--- config.mk ---
export PLATFORM = ihp-sg13g2
export DESIGN_NAME = core_insn_loader_flat
export DESIGN_NICKNAME = d
export VERILOG_FILES = /design/src/rtl/core_insn_loader_pkg.sv /design/src/rtl/core_insn_loader_if.sv /design/src/rtl/core_insn_buf.sv /design/src/rtl/core_insn_loader.sv /design/src/flat_wrapper.sv
export SDC_FILE = /design/constraint.sdc
export NUM_CORES = 2
export LEC_CHECK = 0
export ABC_AREA = 1
export BUFFER_PORTS_ARGS = -buffer_cell sg13g2_buf_4
export CAP_MARGIN = 20
export CORE_MARGIN = 20
export CORE_UTILIZATION = 30
export CTS_CLUSTER_DIAMETER = 30
export CTS_CLUSTER_SIZE = 4
export DETAILED_ROUTE_END_ITERATION = 10
export SYNTH_ARGS = -nofsm -noshare
export SYNTH_HDL_FRONTEND = slang
export SYNTH_SLANG_ARGS = --single-unit
--- constraint.sdc ---
create_clock -name clk -period 2.9 [get_ports clk]
set_input_delay 0.29 -clock clk [delete_from_list [all_inputs] [get_ports clk]]
set_output_delay 0.29 -clock clk [all_outputs]
set_load 0.005 [all_outputs]
--- src/rtl/core_insn_loader_pkg.sv ---
// Shared range constants and core-side state encoding for the instruction loader.
package core_insn_loader_pkg;
  localparam int INSN_LOAD_TIME = 4;
  localparam int LD_INSN_W      = 32;
  localparam int LD_REG_W       = 8;

  typedef enum logic [1:0] {
    ST_IDLE,
    ST_LOAD,
    ST_LAUNCH,
    ST_BUSY
  } core_state_e;
endpackage

--- src/rtl/core_insn_loader_if.sv ---
// Scheduler-to-core instruction-load bus, one core's slice.
interface core_insn_loader_if #(
  parameter int CNT_W  = 2,
  parameter int INSN_W = 32,
  parameter int REG_W  = 8
);
  logic              start_i;
  logic [CNT_W-1:0]  load_cnt_i;
  logic [INSN_W-1:0] insn_data_i;
  logic              init_r0_en_i;
  logic [REG_W-1:0]  init_r0_i;
  logic              ready_o;

  modport master (output start_i, load_cnt_i, insn_data_i, init_r0_en_i, init_r0_i,
                  input  ready_o);
  modport slave  (input  start_i, load_cnt_i, insn_data_i, init_r0_en_i, init_r0_i,
                  output ready_o);
endinterface

--- src/rtl/core_insn_buf.sv ---
// Local instruction buffer: 1 write / 1 read synchronous RAM with registered read.
module core_insn_buf #(
  parameter int DEPTH = 64,
  parameter int W     = 32,
  parameter int AW    = $clog2(DEPTH)
) (
  input  logic          clk,
  input  logic          we,
  input  logic [AW-1:0] wr_addr,
  input  logic [W-1:0]  wr_data,
  input  logic [AW-1:0] rd_addr,
  output logic [W-1:0]  rd_data
);
  logic [W-1:0] mem [DEPTH];

  always_ff @(posedge clk) begin
    if (we) mem[wr_addr] <= wr_data;
    rd_data <= mem[rd_addr];
  end
endmodule

--- src/rtl/core_insn_loader.sv ---
// Per-core receiver for the scheduler's instruction-load stream: buffers beats,
// latches R0, launches the executor and reports Ready.
module core_insn_loader
  import core_insn_loader_pkg::*;
#(
  parameter int INSN_W     = LD_INSN_W,
  parameter int LOAD_TIME  = INSN_LOAD_TIME,
  parameter int CNT_W      = (LOAD_TIME > 1) ? $clog2(LOAD_TIME) : 1,
  parameter int FRAMES_MAX = 16,
  parameter int REG_W      = LD_REG_W,
  localparam int D         = FRAMES_MAX * LOAD_TIME,
  localparam int AW        = $clog2(D)
) (
  input  logic                 clk,
  input  logic                 reset,
  core_insn_loader_if.slave    ld,
  input  logic                 core_done_i,
  input  logic [AW-1:0]        rd_addr_i,
  output logic [INSN_W-1:0]    rd_data_o,
  output logic                 run_o,
  output logic [AW:0]          insn_len_o,
  output logic                 r0_we_o,
  output logic [REG_W-1:0]     r0_o,
  output logic                 load_err_o
);
  localparam int FW = $clog2(FRAMES_MAX + 1);
  localparam int XW = AW + 2;

  core_state_e state, state_nxt;
  logic [FW-1:0] frame_cnt, frame_base;
  logic [AW:0]   beat_cnt, beat_base;
  logic [XW-1:0] addr;
  logic          loading, beat, ovf, frame_last, partial, to_launch, err_nxt;

  assign loading    = (state == ST_IDLE) || (state == ST_LOAD);
  assign ld.ready_o = loading;
  assign beat       = ld.start_i && loading;
  // The entry beat out of IDLE always lands in frame 0, whatever the stale counters hold.
  assign frame_base = (state == ST_IDLE) ? '0 : frame_cnt;
  assign beat_base  = (state == ST_IDLE) ? '0 : beat_cnt;
  assign addr       = XW'(frame_base) * XW'(LOAD_TIME) + XW'(ld.load_cnt_i);
  assign ovf        = addr >= XW'(D);
  assign frame_last = ld.load_cnt_i == CNT_W'(LOAD_TIME - 1);
  assign partial    = (beat_cnt % (AW+1)'(LOAD_TIME)) != '0;
  assign to_launch  = (state == ST_LOAD) && !ld.start_i;

  always_ff @(posedge clk) begin
    if (!reset) state <= ST_IDLE;
    else        state <= state_nxt;
  end

  always_comb begin
    state_nxt = state;
    case (state)
      ST_IDLE:   if (ld.start_i)  state_nxt = ST_LOAD;
      ST_LOAD:   if (!ld.start_i) state_nxt = ST_LAUNCH;
      ST_LAUNCH: state_nxt = ST_BUSY;
      ST_BUSY:   if (core_done_i) state_nxt = ST_IDLE;
    endcase
  end

  always_comb begin
    err_nxt = (state == ST_IDLE && ld.start_i) ? 1'b0 : load_err_o;
    if (beat && ovf)                 err_nxt = 1'b1;
    if (ld.start_i && !loading)      err_nxt = 1'b1;
    if (to_launch && partial)        err_nxt = 1'b1;
  end

  always_ff @(posedge clk) begin
    if (!reset) begin
      frame_cnt  <= '0;
      beat_cnt   <= '0;
      run_o      <= 1'b0;
      r0_we_o    <= 1'b0;
      r0_o       <= '0;
      insn_len_o <= '0;
      load_err_o <= 1'b0;
    end else begin
      run_o      <= 1'b0;
      r0_we_o    <= 1'b0;
      load_err_o <= err_nxt;
      if (beat) begin
        beat_cnt  <= (beat_base == (AW+1)'(D)) ? beat_base : beat_base + 1'b1;
        frame_cnt <= (frame_last && frame_base != FW'(FRAMES_MAX)) ? frame_base + 1'b1
                                                                    : frame_base;
      end
      if (to_launch) begin
        run_o      <= 1'b1;
        r0_we_o    <= ld.init_r0_en_i;
        r0_o       <= ld.init_r0_i;
        insn_len_o <= beat_cnt;
      end
    end
  end

  core_insn_buf #(.DEPTH(D), .W(INSN_W), .AW(AW)) u_buf (
    .clk     (clk),
    .we      (beat && !ovf),
    .wr_addr (addr[AW-1:0]),
    .wr_data (ld.insn_data_i),
    .rd_addr (rd_addr_i),
    .rd_data (rd_data_o)
  );
endmodule
--- src/flat_wrapper.sv ---
// flat-port wrapper written by rule: the top's interface ports become plain ports
module core_insn_loader_flat import core_insn_loader_pkg::*;
#(
  parameter int INSN_W     = LD_INSN_W,
  parameter int LOAD_TIME  = INSN_LOAD_TIME,
  parameter int CNT_W      = (LOAD_TIME > 1) ? $clog2(LOAD_TIME) : 1,
  parameter int FRAMES_MAX = 16,
  parameter int REG_W      = LD_REG_W,
  localparam int D         = FRAMES_MAX * LOAD_TIME,
  localparam int AW        = $clog2(D)
)
  (clk, reset, core_done_i, rd_addr_i, rd_data_o, run_o, insn_len_o, r0_we_o, r0_o, load_err_o, ld_start_i, ld_load_cnt_i, ld_insn_data_i, ld_init_r0_en_i, ld_init_r0_i, ld_ready_o);
  core_insn_loader_if #(.CNT_W(CNT_W), .INSN_W(INSN_W), .REG_W(REG_W)) ld_i ();
  input  logic clk;
  input  logic reset;
  input  logic core_done_i;
  input  logic [AW-1:0] rd_addr_i;
  output logic [INSN_W-1:0] rd_data_o;
  output logic run_o;
  output logic [AW:0] insn_len_o;
  output logic r0_we_o;
  output logic [REG_W-1:0] r0_o;
  output logic load_err_o;
  input wire logic [$bits(ld_i.start_i)-1:0] ld_start_i;
  input wire logic [$bits(ld_i.load_cnt_i)-1:0] ld_load_cnt_i;
  input wire logic [$bits(ld_i.insn_data_i)-1:0] ld_insn_data_i;
  input wire logic [$bits(ld_i.init_r0_en_i)-1:0] ld_init_r0_en_i;
  input wire logic [$bits(ld_i.init_r0_i)-1:0] ld_init_r0_i;
  output wire logic [$bits(ld_i.ready_o)-1:0] ld_ready_o;
  assign ld_i.start_i = ld_start_i;
  assign ld_i.load_cnt_i = ld_load_cnt_i;
  assign ld_i.insn_data_i = ld_insn_data_i;
  assign ld_i.init_r0_en_i = ld_init_r0_en_i;
  assign ld_i.init_r0_i = ld_init_r0_i;
  assign ld_ready_o = ld_i.ready_o;
  core_insn_loader #(.INSN_W(INSN_W), .LOAD_TIME(LOAD_TIME), .CNT_W(CNT_W), .FRAMES_MAX(FRAMES_MAX), .REG_W(REG_W)) u_core (.clk(clk), .reset(reset), .ld(ld_i), .core_done_i(core_done_i), .rd_addr_i(rd_addr_i), .rd_data_o(rd_data_o), .run_o(run_o), .insn_len_o(insn_len_o), .r0_we_o(r0_we_o), .r0_o(r0_o), .load_err_o(load_err_o));
endmodule
--- ihp-sg13g2_excerpts/config.mk ---
# Some lines of ihp-sg13g2/config.mk
# A value set with ?= is a default, which the design's own settings replace.
export DONT_USE_CELLS += \
sg13g2_lgcp_1 \
sg13g2_sighold \
sg13g2_slgcp_1 \
sg13g2_dfrbp_2
export IO_PLACER_V ?= Metal2
export IO_PLACER_H ?= Metal3
export CORE_MARGIN ?= 17.5
export PLACE_DENSITY ?= 0.65
export MIN_ROUTING_LAYER    ?= Metal2
export MAX_ROUTING_LAYER    ?= Metal5
--- ihp-sg13g2_excerpts/tech.lef ---
# Some lines of ihp-sg13g2/lef/sg13g2_tech.lef
LAYER Metal2
  TYPE ROUTING ;
  DIRECTION VERTICAL ;
  PITCH 0.48 ;
  WIDTH 0.20 ;
END Metal2
LAYER Metal3
  TYPE ROUTING ;
  DIRECTION HORIZONTAL ;
  PITCH 0.42 ;
  WIDTH 0.20 ;
END Metal3
LAYER Metal4
  TYPE ROUTING ;
  DIRECTION VERTICAL ;
  PITCH 0.48 ;
  WIDTH 0.20 ;
END Metal4
LAYER Metal5
  TYPE ROUTING ;
  DIRECTION HORIZONTAL ;
  PITCH 0.42 ;
  WIDTH 0.20 ;
END Metal5
# Some lines of ihp-sg13g2/lef/sg13g2_stdcell.lef
SITE CoreSite
  CLASS CORE ;
  SIZE 0.48 BY 3.78 ;
END CoreSite
--- ihp-sg13g2_excerpts/setRC.tcl ---
# Some lines of ihp-sg13g2/setRC.tcl
# Resistance in kohm and capacitance in pF, per um of wire. Final timing uses extracted values instead.
set_layer_rc -layer Metal2 -resistance 2.53519E-03 -capacitance 1.69121E-04
set_layer_rc -layer Metal3 -resistance 1.54329E-03 -capacitance 1.82832E-04
set_layer_rc -layer Metal4 -resistance 6.31424E-04 -capacitance 1.66454E-04
set_layer_rc -layer Metal5 -resistance 6.84051E-04 -capacitance 8.57431E-05
set_wire_rc -signal -resistance 2.07259E-03 -capacitance 1.73072E-04
set_wire_rc -clock -resistance 2.48603E-03 -capacitance 1.44812E-04
--- ihp-sg13g2_excerpts/cells.lib ---
/* Excerpt of the cell library that the flow read, with its values unchanged. Cells: for some kinds
   of gate, the type with the most total area after synthesis. Some cells of the worst setup path
   after layout are included. Delay tables are given for some arcs of that path, cut to the rows and
   columns near its slews and loads. Further tables are examples, with their first few index points
   only. Other cells, attributes and tables are omitted. */
/* ihp-sg13g2/lib/sg13g2_stdcell_typ_1p20V_25C.lib */
library (sg13g2_stdcell_typ_1p20V_25C) {
  delay_model : table_lookup;
  capacitive_load_unit (1,pf);
  leakage_power_unit : "1pW";
  time_unit : "1ns";
  voltage_unit : "1V";
  nom_temperature : 25;
  nom_voltage : 1.2;
  operating_conditions (sg13g2_stdcell_typ_1p20V_25C) {
    process : 1;
    temperature : 25;
    voltage : 1.2;
  }
  lu_table_template (TIMING_DELAY_7x7ds1) {
    variable_1 : input_net_transition;
    variable_2 : total_output_net_capacitance;
  }
  power_lut_template (passive_POWER_7x1ds1) {
    variable_1 : input_transition_time;
  }
  cell (sg13g2_buf_1) {
    area : 7.2576;
    pin (X) {
      direction : "output";
      function : "A";
      timing () {
        related_pin : "A";
        timing_sense : positive_unate;
        timing_type : combinational;
        cell_fall (TIMING_DELAY_7x7ds1) {
          index_1 ("0.0186, 0.0966");
          index_2 ("0.001, 0.0234, 0.039");
          values ( \
            "0.0526983, 0.107891, 0.142774", \
            "0.0854813, 0.142136, 0.177085" \
          );
        }
      }
    }
    pin (A) {
      direction : "input";
      capacitance : 0.00226339;
    }
  }
  cell (sg13g2_dfrbpq_1) {
    area : 48.9888;
    cell_leakage_power : 510.516;
    pin (Q) {
      direction : "output";
      function : "IQ";
    }
    pin (CLK) {
      direction : "input";
      capacitance : 0.00276968;
      internal_power () {
        rise_power (passive_POWER_7x1ds1) {
          index_1 ("0.0186, 0.0966, 0.174");
          values ( \
            "0.0110468, 0.0106605, 0.0106869" \
          );
        }
      }
    }
    pin (D) {
      direction : "input";
      capacitance : 0.00141962;
    }
    pin (RESET_B) {
      direction : "input";
      capacitance : 0.00508666;
    }
    ff (IQ,IQN) {
      clear : "RESET_B'";
      clocked_on : "CLK";
      next_state : "D";
    }
  }
  cell (sg13g2_dlygate4sd3_1) {
    area : 16.3296;
    pin (X) {
      direction : "output";
      function : "A";
      timing () {
        related_pin : "A";
        timing_sense : positive_unate;
        timing_type : combinational;
        cell_rise (TIMING_DELAY_7x7ds1) {
          index_1 ("0.0186, 0.0966, 0.174");
          index_2 ("0.001, 0.0234, 0.039");
          values ( \
            "0.345051, 0.422955, 0.467798", \
            "0.385669, 0.463611, 0.508373", \
            "0.415674, 0.493533, 0.53849" \
          );
        }
      }
    }
    pin (A) {
      direction : "input";
      capacitance : 0.00150175;
    }
  }
  cell (sg13g2_inv_2) {
    area : 7.2576;
    pin (Y) {
      direction : "output";
      function : "!(A)";
      timing () {
        related_pin : "A";
        timing_sense : negative_unate;
        timing_type : combinational;
        cell_fall (TIMING_DELAY_7x7ds1) {
          index_1 ("0.0186, 0.0966, 0.174");
          index_2 ("0.001, 0.0468");
          values ( \
            "0.0173028, 0.0716669", \
            "0.0342181, 0.117249", \
            "0.0429622, 0.15119" \
          );
        }
      }
    }
    pin (A) {
      direction : "input";
      capacitance : 0.00567488;
    }
  }
  cell (sg13g2_nand2_1) {
    area : 7.2576;
    cell_leakage_power : 81.2456;
    pin (Y) {
      direction : "output";
      function : "!(A*B)";
    }
    pin (A) {
      direction : "input";
      capacitance : 0.00288593;
    }
    pin (B) {
      direction : "input";
      capacitance : 0.00297812;
    }
  }
  cell (sg13g2_nand2_2) {
    area : 10.8864;
    pin (Y) {
      direction : "output";
      function : "!(A*B)";
      timing () {
        related_pin : "A";
        timing_sense : negative_unate;
        timing_type : combinational;
        cell_fall (TIMING_DELAY_7x7ds1) {
          index_1 ("0.3294, 0.6408");
          index_2 ("0.0468, 0.078, 0.1296");
          values ( \
            "0.262417, 0.345925, 0.467489", \
            "0.346731, 0.452737, 0.598365" \
          );
        }
      }
      timing () {
        related_pin : "B";
        timing_sense : negative_unate;
        timing_type : combinational;
        cell_fall (TIMING_DELAY_7x7ds1) {
          index_1 ("0.3294, 0.6408");
          index_2 ("0.001, 0.0468, 0.078");
          values ( \
            "0.0874377, 0.253501, 0.332187", \
            "0.109149, 0.33448, 0.431088" \
          );
        }
      }
    }
    pin (A) {
      direction : "input";
      capacitance : 0.00559162;
    }
    pin (B) {
      direction : "input";
      capacitance : 0.00571313;
    }
  }
  cell (sg13g2_nor2_1) {
    area : 7.2576;
    pin (Y) {
      direction : "output";
      function : "!(A+B)";
      timing () {
        related_pin : "B";
        timing_sense : negative_unate;
        timing_type : combinational;
        cell_rise (TIMING_DELAY_7x7ds1) {
          index_1 ("0.0186, 0.0966, 0.174");
          index_2 ("0.0234, 0.039, 0.0648");
          values ( \
            "0.167884, 0.257977, 0.406183", \
            "0.203188, 0.293381, 0.442158", \
            "0.236449, 0.327929, 0.476635" \
          );
        }
      }
    }
    pin (A) {
      direction : "input";
      capacitance : 0.00304068;
    }
    pin (B) {
      direction : "input";
      capacitance : 0.00291906;
    }
  }
  cell (sg13g2_o21ai_1) {
    area : 9.072;
    cell_leakage_power : 126.64;
    pin (Y) {
      direction : "output";
      function : "!((A1+A2)*B1)";
      timing () {
        related_pin : "A2";
        timing_sense : negative_unate;
        timing_type : combinational;
        cell_rise (TIMING_DELAY_7x7ds1) {
          index_1 ("0.0966, 0.174, 0.3294");
          index_2 ("0.001, 0.0234");
          values ( \
            "0.0878974, 0.251992", \
            "0.108542, 0.286795", \
            "0.138326, 0.351492" \
          );
        }
      }
    }
    pin (A1) {
      direction : "input";
      capacitance : 0.00337155;
    }
    pin (A2) {
      direction : "input";
      capacitance : 0.0033406;
    }
    pin (B1) {
      direction : "input";
      capacitance : 0.00320963;
    }
  }
}
### The excerpt's cells in the synthesized netlist

Cells by type
* dfrbpq_1: count 2112, area 103464.3 um^2
* nand2_1: count 2969, area 21547.8 um^2
* o21ai_1: count 1880, area 17055.4 um^2
* nor2_1: count 470, area 3411.1 um^2
* buf_1: count 270, area 1959.6 um^2
* nand2_2: count 138, area 1502.3 um^2
* inv_2: count 8, area 58.1 um^2
* other types (25): count 4325, area 48564.1 um^2
* all cells: count 12172, area 197562.6 um^2

### Worst setup path after layout, arc by arc

With extracted wires. A load is pins plus wire; the timer also models wire resistance, so a delay can differ from the table's value at that load.

* path type: in2reg
* input arrival: 0.2900 ns

Arcs
* dlygate4sd3_1: timing arc A -> X, edge in and out rise -> rise, input wire delay 0.0001 ns, input slew 0.0001 ns, load 0.0086 pF, arc delay 0.3619 ns, output arrival 0.6520 ns
* buf_4: timing arc A -> X, edge in and out rise -> rise, input wire delay 0.0001 ns, input slew 0.0545 ns, load 0.0186 pF, arc delay 0.1044 ns, output arrival 0.7565 ns
* inv_2: timing arc A -> Y, edge in and out rise -> fall, input wire delay 0.0005 ns, input slew 0.0362 ns, load 0.0148 pF, arc delay 0.0393 ns, output arrival 0.7963 ns
* nor2_1: timing arc B -> Y, edge in and out fall -> rise, input wire delay 0.0002 ns, input slew 0.0306 ns, load 0.0450 pF, arc delay 0.2966 ns, output arrival 1.0931 ns
* nand2_2: timing arc B -> Y, edge in and out rise -> fall, input wire delay 0.0029 ns, input slew 0.3782 ns, load 0.0464 pF, arc delay 0.2637 ns, output arrival 1.3597 ns
* nor4_2: timing arc D -> Y, edge in and out fall -> rise, input wire delay 0.0007 ns, input slew 0.1949 ns, load 0.0628 pF, arc delay 0.4944 ns, output arrival 1.8548 ns
* nand2_2: timing arc A -> Y, edge in and out rise -> fall, input wire delay 0.0004 ns, input slew 0.5655 ns, load 0.1116 pF, arc delay 0.5158 ns, output arrival 2.3710 ns
* buf_4: timing arc A -> X, edge in and out fall -> fall, input wire delay 0.0057 ns, input slew 0.4255 ns, load 0.0731 pF, arc delay 0.2293 ns, output arrival 2.6059 ns
* buf_1: timing arc A -> X, edge in and out fall -> fall, input wire delay 0.0054 ns, input slew 0.0835 ns, load 0.0361 pF, arc delay 0.1644 ns, output arrival 2.7757 ns
* o21ai_1: timing arc A2 -> Y, edge in and out fall -> rise, input wire delay 0.0002 ns, input slew 0.1172 ns, load 0.0063 pF, arc delay 0.1329 ns, output arrival 2.9088 ns

* arrival time: 2.9088 ns
* data required time: 3.2660 ns
* path slack: 0.3571 ns

==> metrics.cfg <==
[grt]
grt_max_degree = 17
overflow = 0
grt_pass1_vias = 92540
antenna_found_initial = 12
grt_usage_pct = 8.649
grt_pass1_wl_mm = 730.0

[power_and_ir_drop]
power_density_nw_per_um2 = 424.3
pwr-share-clk_pct = 57.0
p_total_uw = 107700
internal_power_uw = 88870
p_sw_share_pct = 17.48
peakVddDrop_mv = 18.37
p_sw_uw = 18830
cellLeakagePower_uw = 26.85
seqPwrFrac_pct = 38.9
p_comb_share_pct = 4.1

[synth]
synthDistinctLibCells = 32
yosysSeqAreaShare_pct = 52.37
netlist_top_cells_area = dfrbpq_1, nand2_1, o21ai_1, nand3_1, buf_8
syn_inst = 12170
synth_commonest_cells = nand2_1, dfrbpq_1, o21ai_1
netlist.area_leader.share_pct = 52.37
synth_comb_area_leader = simple AND/OR/NAND/NOR gates
synth_flop_cell = dfrbpq_1
synth-compound-area-share_pct = 12.09
synth_top_cell_by_area = dfrbpq_1
syn_area_um2 = 197600
yosysWarningCount = 1
synth-xor-area-share_pct = 0.02204
muxShareOfSynthArea_pct = 0
yosys.area_share.simple_pct = 24.13
syn_area_per_cell_um2 = 16.23
yosysMostFrequentCell = nand2_1
ys_seq_elements = 2112

[floorplanning]
dieHeight_um = 851.5
rows = 213
core_um2 = 653100
tap_cells = 0
start_util_pct = 30.25
io-pin-count = 104
die-area_um2 = 725100
die_width_um = 851.5

[layout]
n_fill_cell = 39830
synthToLayoutAreaGrowth_pct = 28.52
regArea_um2 = 103500
multi_input_area_um2 = 71590
fin_nets = 15940
layout-drive-gt1-share_pct = 11.68

[routing]
viasPerCell = 5.783
finalWirelength_mm = 506.9
first_pass_iters = 5
wl_per_cell_um = 30.95
ant_nets = 0
drc_errors = 0
vias = 94710
drtIter0Drc = 5578

[worst_setup_path]
path_max_fanout = 8
crit_chain = dlygate4sd3_1, buf_4, inv_2, nor2_1, nand2_2, nor4_2, nand2_2, buf_4, buf_1, o21ai_1
arrival_ps = 2910
slowest_stage = nand2_2
crit_required_ps = 3270
cp-start-kind = primary input
path_class = in -> reg
max_stage_delay_ps = 520
cp-end-kind = flip-flop

[run_status]
outcome = finished with violations
violations = max-fanout violations

[clocking]
ctsLongestPathBuffers = 4
tritoncts = done
cts-root-buf = buf_16
cts_sinks = 2112
clk_latency_ps = 500
htreeDepth = 7
cts_buffers = 815
cts.clk_slew.worst_paths_ps = 20

[sta]
finalClockSkew_ps = 18.30
slew_violations = 0
slew_headroom_pct = 77.44
hold_violations = 0
finalSetupViolations = 0
drv_fanout = 4
fin_hold_ws_ps = 220.2
min_period_ps = 2543
fin_setup_tns_ps = 0
period_share_pct = 87.69
setup_slack_ps = 357.1
rsz0062_at_grt = no
worst_pin_slew_ps = 565.7
timing.fmax_mhz = 393.3

[placement]
port_buffers = 103
pre_cts_slack_ps = 290.6
place_congestion = 0.4696
hpwl_mm = 377.8

[run]
maxCapViolCount = 0

[worst_hold_path]
hold_path.class = in -> reg

## power by group through the flow
stage / clock network (µW) / logic [µW] / registers (µW)
after floorplan: 0 / 2990 / 41900
after global placement: 0 / 4130 / 42100
after detailed placement: 0 / 4200 / 42100
after CTS: 61300 / 4300 / 41900
after global routing: 62900 / 4880 / 42000
final: 61500 / 4380 / 41900
## cells in the final DEF, fill, tap and decap left out, types with 230 or more instances in the layout
| cell type | count |
|---|---|
| a21oi_1 | 550 |
| buf_1 | 1475 |
| buf_16 | 913 |
| buf_2 | 230 |
| dfrbpq_1 | 2112 |
| inv_1 | 678 |
| nand2_1 | 2969 |
| nand2b_1 | 659 |
| nand3_1 | 1383 |
| nor2_1 | 470 |
| o21ai_1 | 1880 |
| tiehi | 2112 |
## sequential cells by signal, indices dropped and copies added, names as in the netlist
register,cells
u_core.state,2
u_core.u_buf.rd_data,32
u_core.beat_cnt,7
u_core.u_buf.mem,2048
u_core.r0_we_o,1
u_core.insn_len_o,7
u_core.run_o,1
u_core.load_err_o,1
u_core.r0_o,8
u_core.frame_cnt,5
## critical path, delay by kind of cell
family                 cells  cell delay (ps)
AOI/OAI and AO/OA          1              130
buffers and inverters      5              890
and+or+nand+nor            4             1570
## stage by stage
step | utilization [%] | instances | instance area (µm²)
4_1_cts | 38.87 | 16370 | 253900
3_3_place_gp | 32.04 | 15020 | 209300
5_1_grt | 38.88 | 16380 | 253900
2_1_floorplan | - | 14280 | 212900
6_report | 38.88 | 16380 | 253900
3_5_place_dp | 32.04 | 15020 | 209300
## final timing paths
kind                                           from                           endpoint  slack [ps]  cells past startpoint
hold / removal                         rd_addr_i[5]   u_core.u_buf.rd_data[21]$_DFF_P_         220                      3
setup / recovery                         ld_start_i  u_core.u_buf.mem[39][8]$_DFFE_PP_         360                     10
hold reg to reg   u_core.u_buf.mem[45][9]$_DFFE_PP_  u_core.u_buf.mem[45][9]$_DFFE_PP_         280                      2
setup reg to reg       u_core.state[1]$_SDFFE_PN0P_  u_core.u_buf.mem[39][8]$_DFFE_PP_         430                      9
## routing by layer
layer | up-vias | routed length, µm | track usage [%]
Metal5 | - | 467 | 0
Metal4 | 64 | 25690 | 0.2882
Metal3 | 3038 | 229400 | 14.44
Metal2 | 44180 | 251300 | 20.38
Metal1 | 47420 | - | -
## cell families after synthesis
logic type / after synthesis
simple gates: 5853
compound gates: 2557
flops: 2112
buf+inv: 1646
xor+xnor: 3
other cells: 1
## final cells by class
| class | count | share of cell area (%) |
|---|---|---|
| tie cells | 2112 | 6.037 |
| repair buffers | 1970 | 6.738 |
| clock inverters | 381 | 0.9268 |
| diodes | 11 | 0.02358 |
| clock buffers | 914 | 16.32 |
| flip-flops and latches | 2112 | 40.75 |
| inverters | 463 | 1.013 |
| multi-input cells | 8413 | 28.19 |
## timing repair
action	in CTS	in global routing
hold endpoints to repair	106	0
setup buffers	0	0
hold buffers	49	0
resized for setup	0	0
Power figures use the tool's default switching activity.
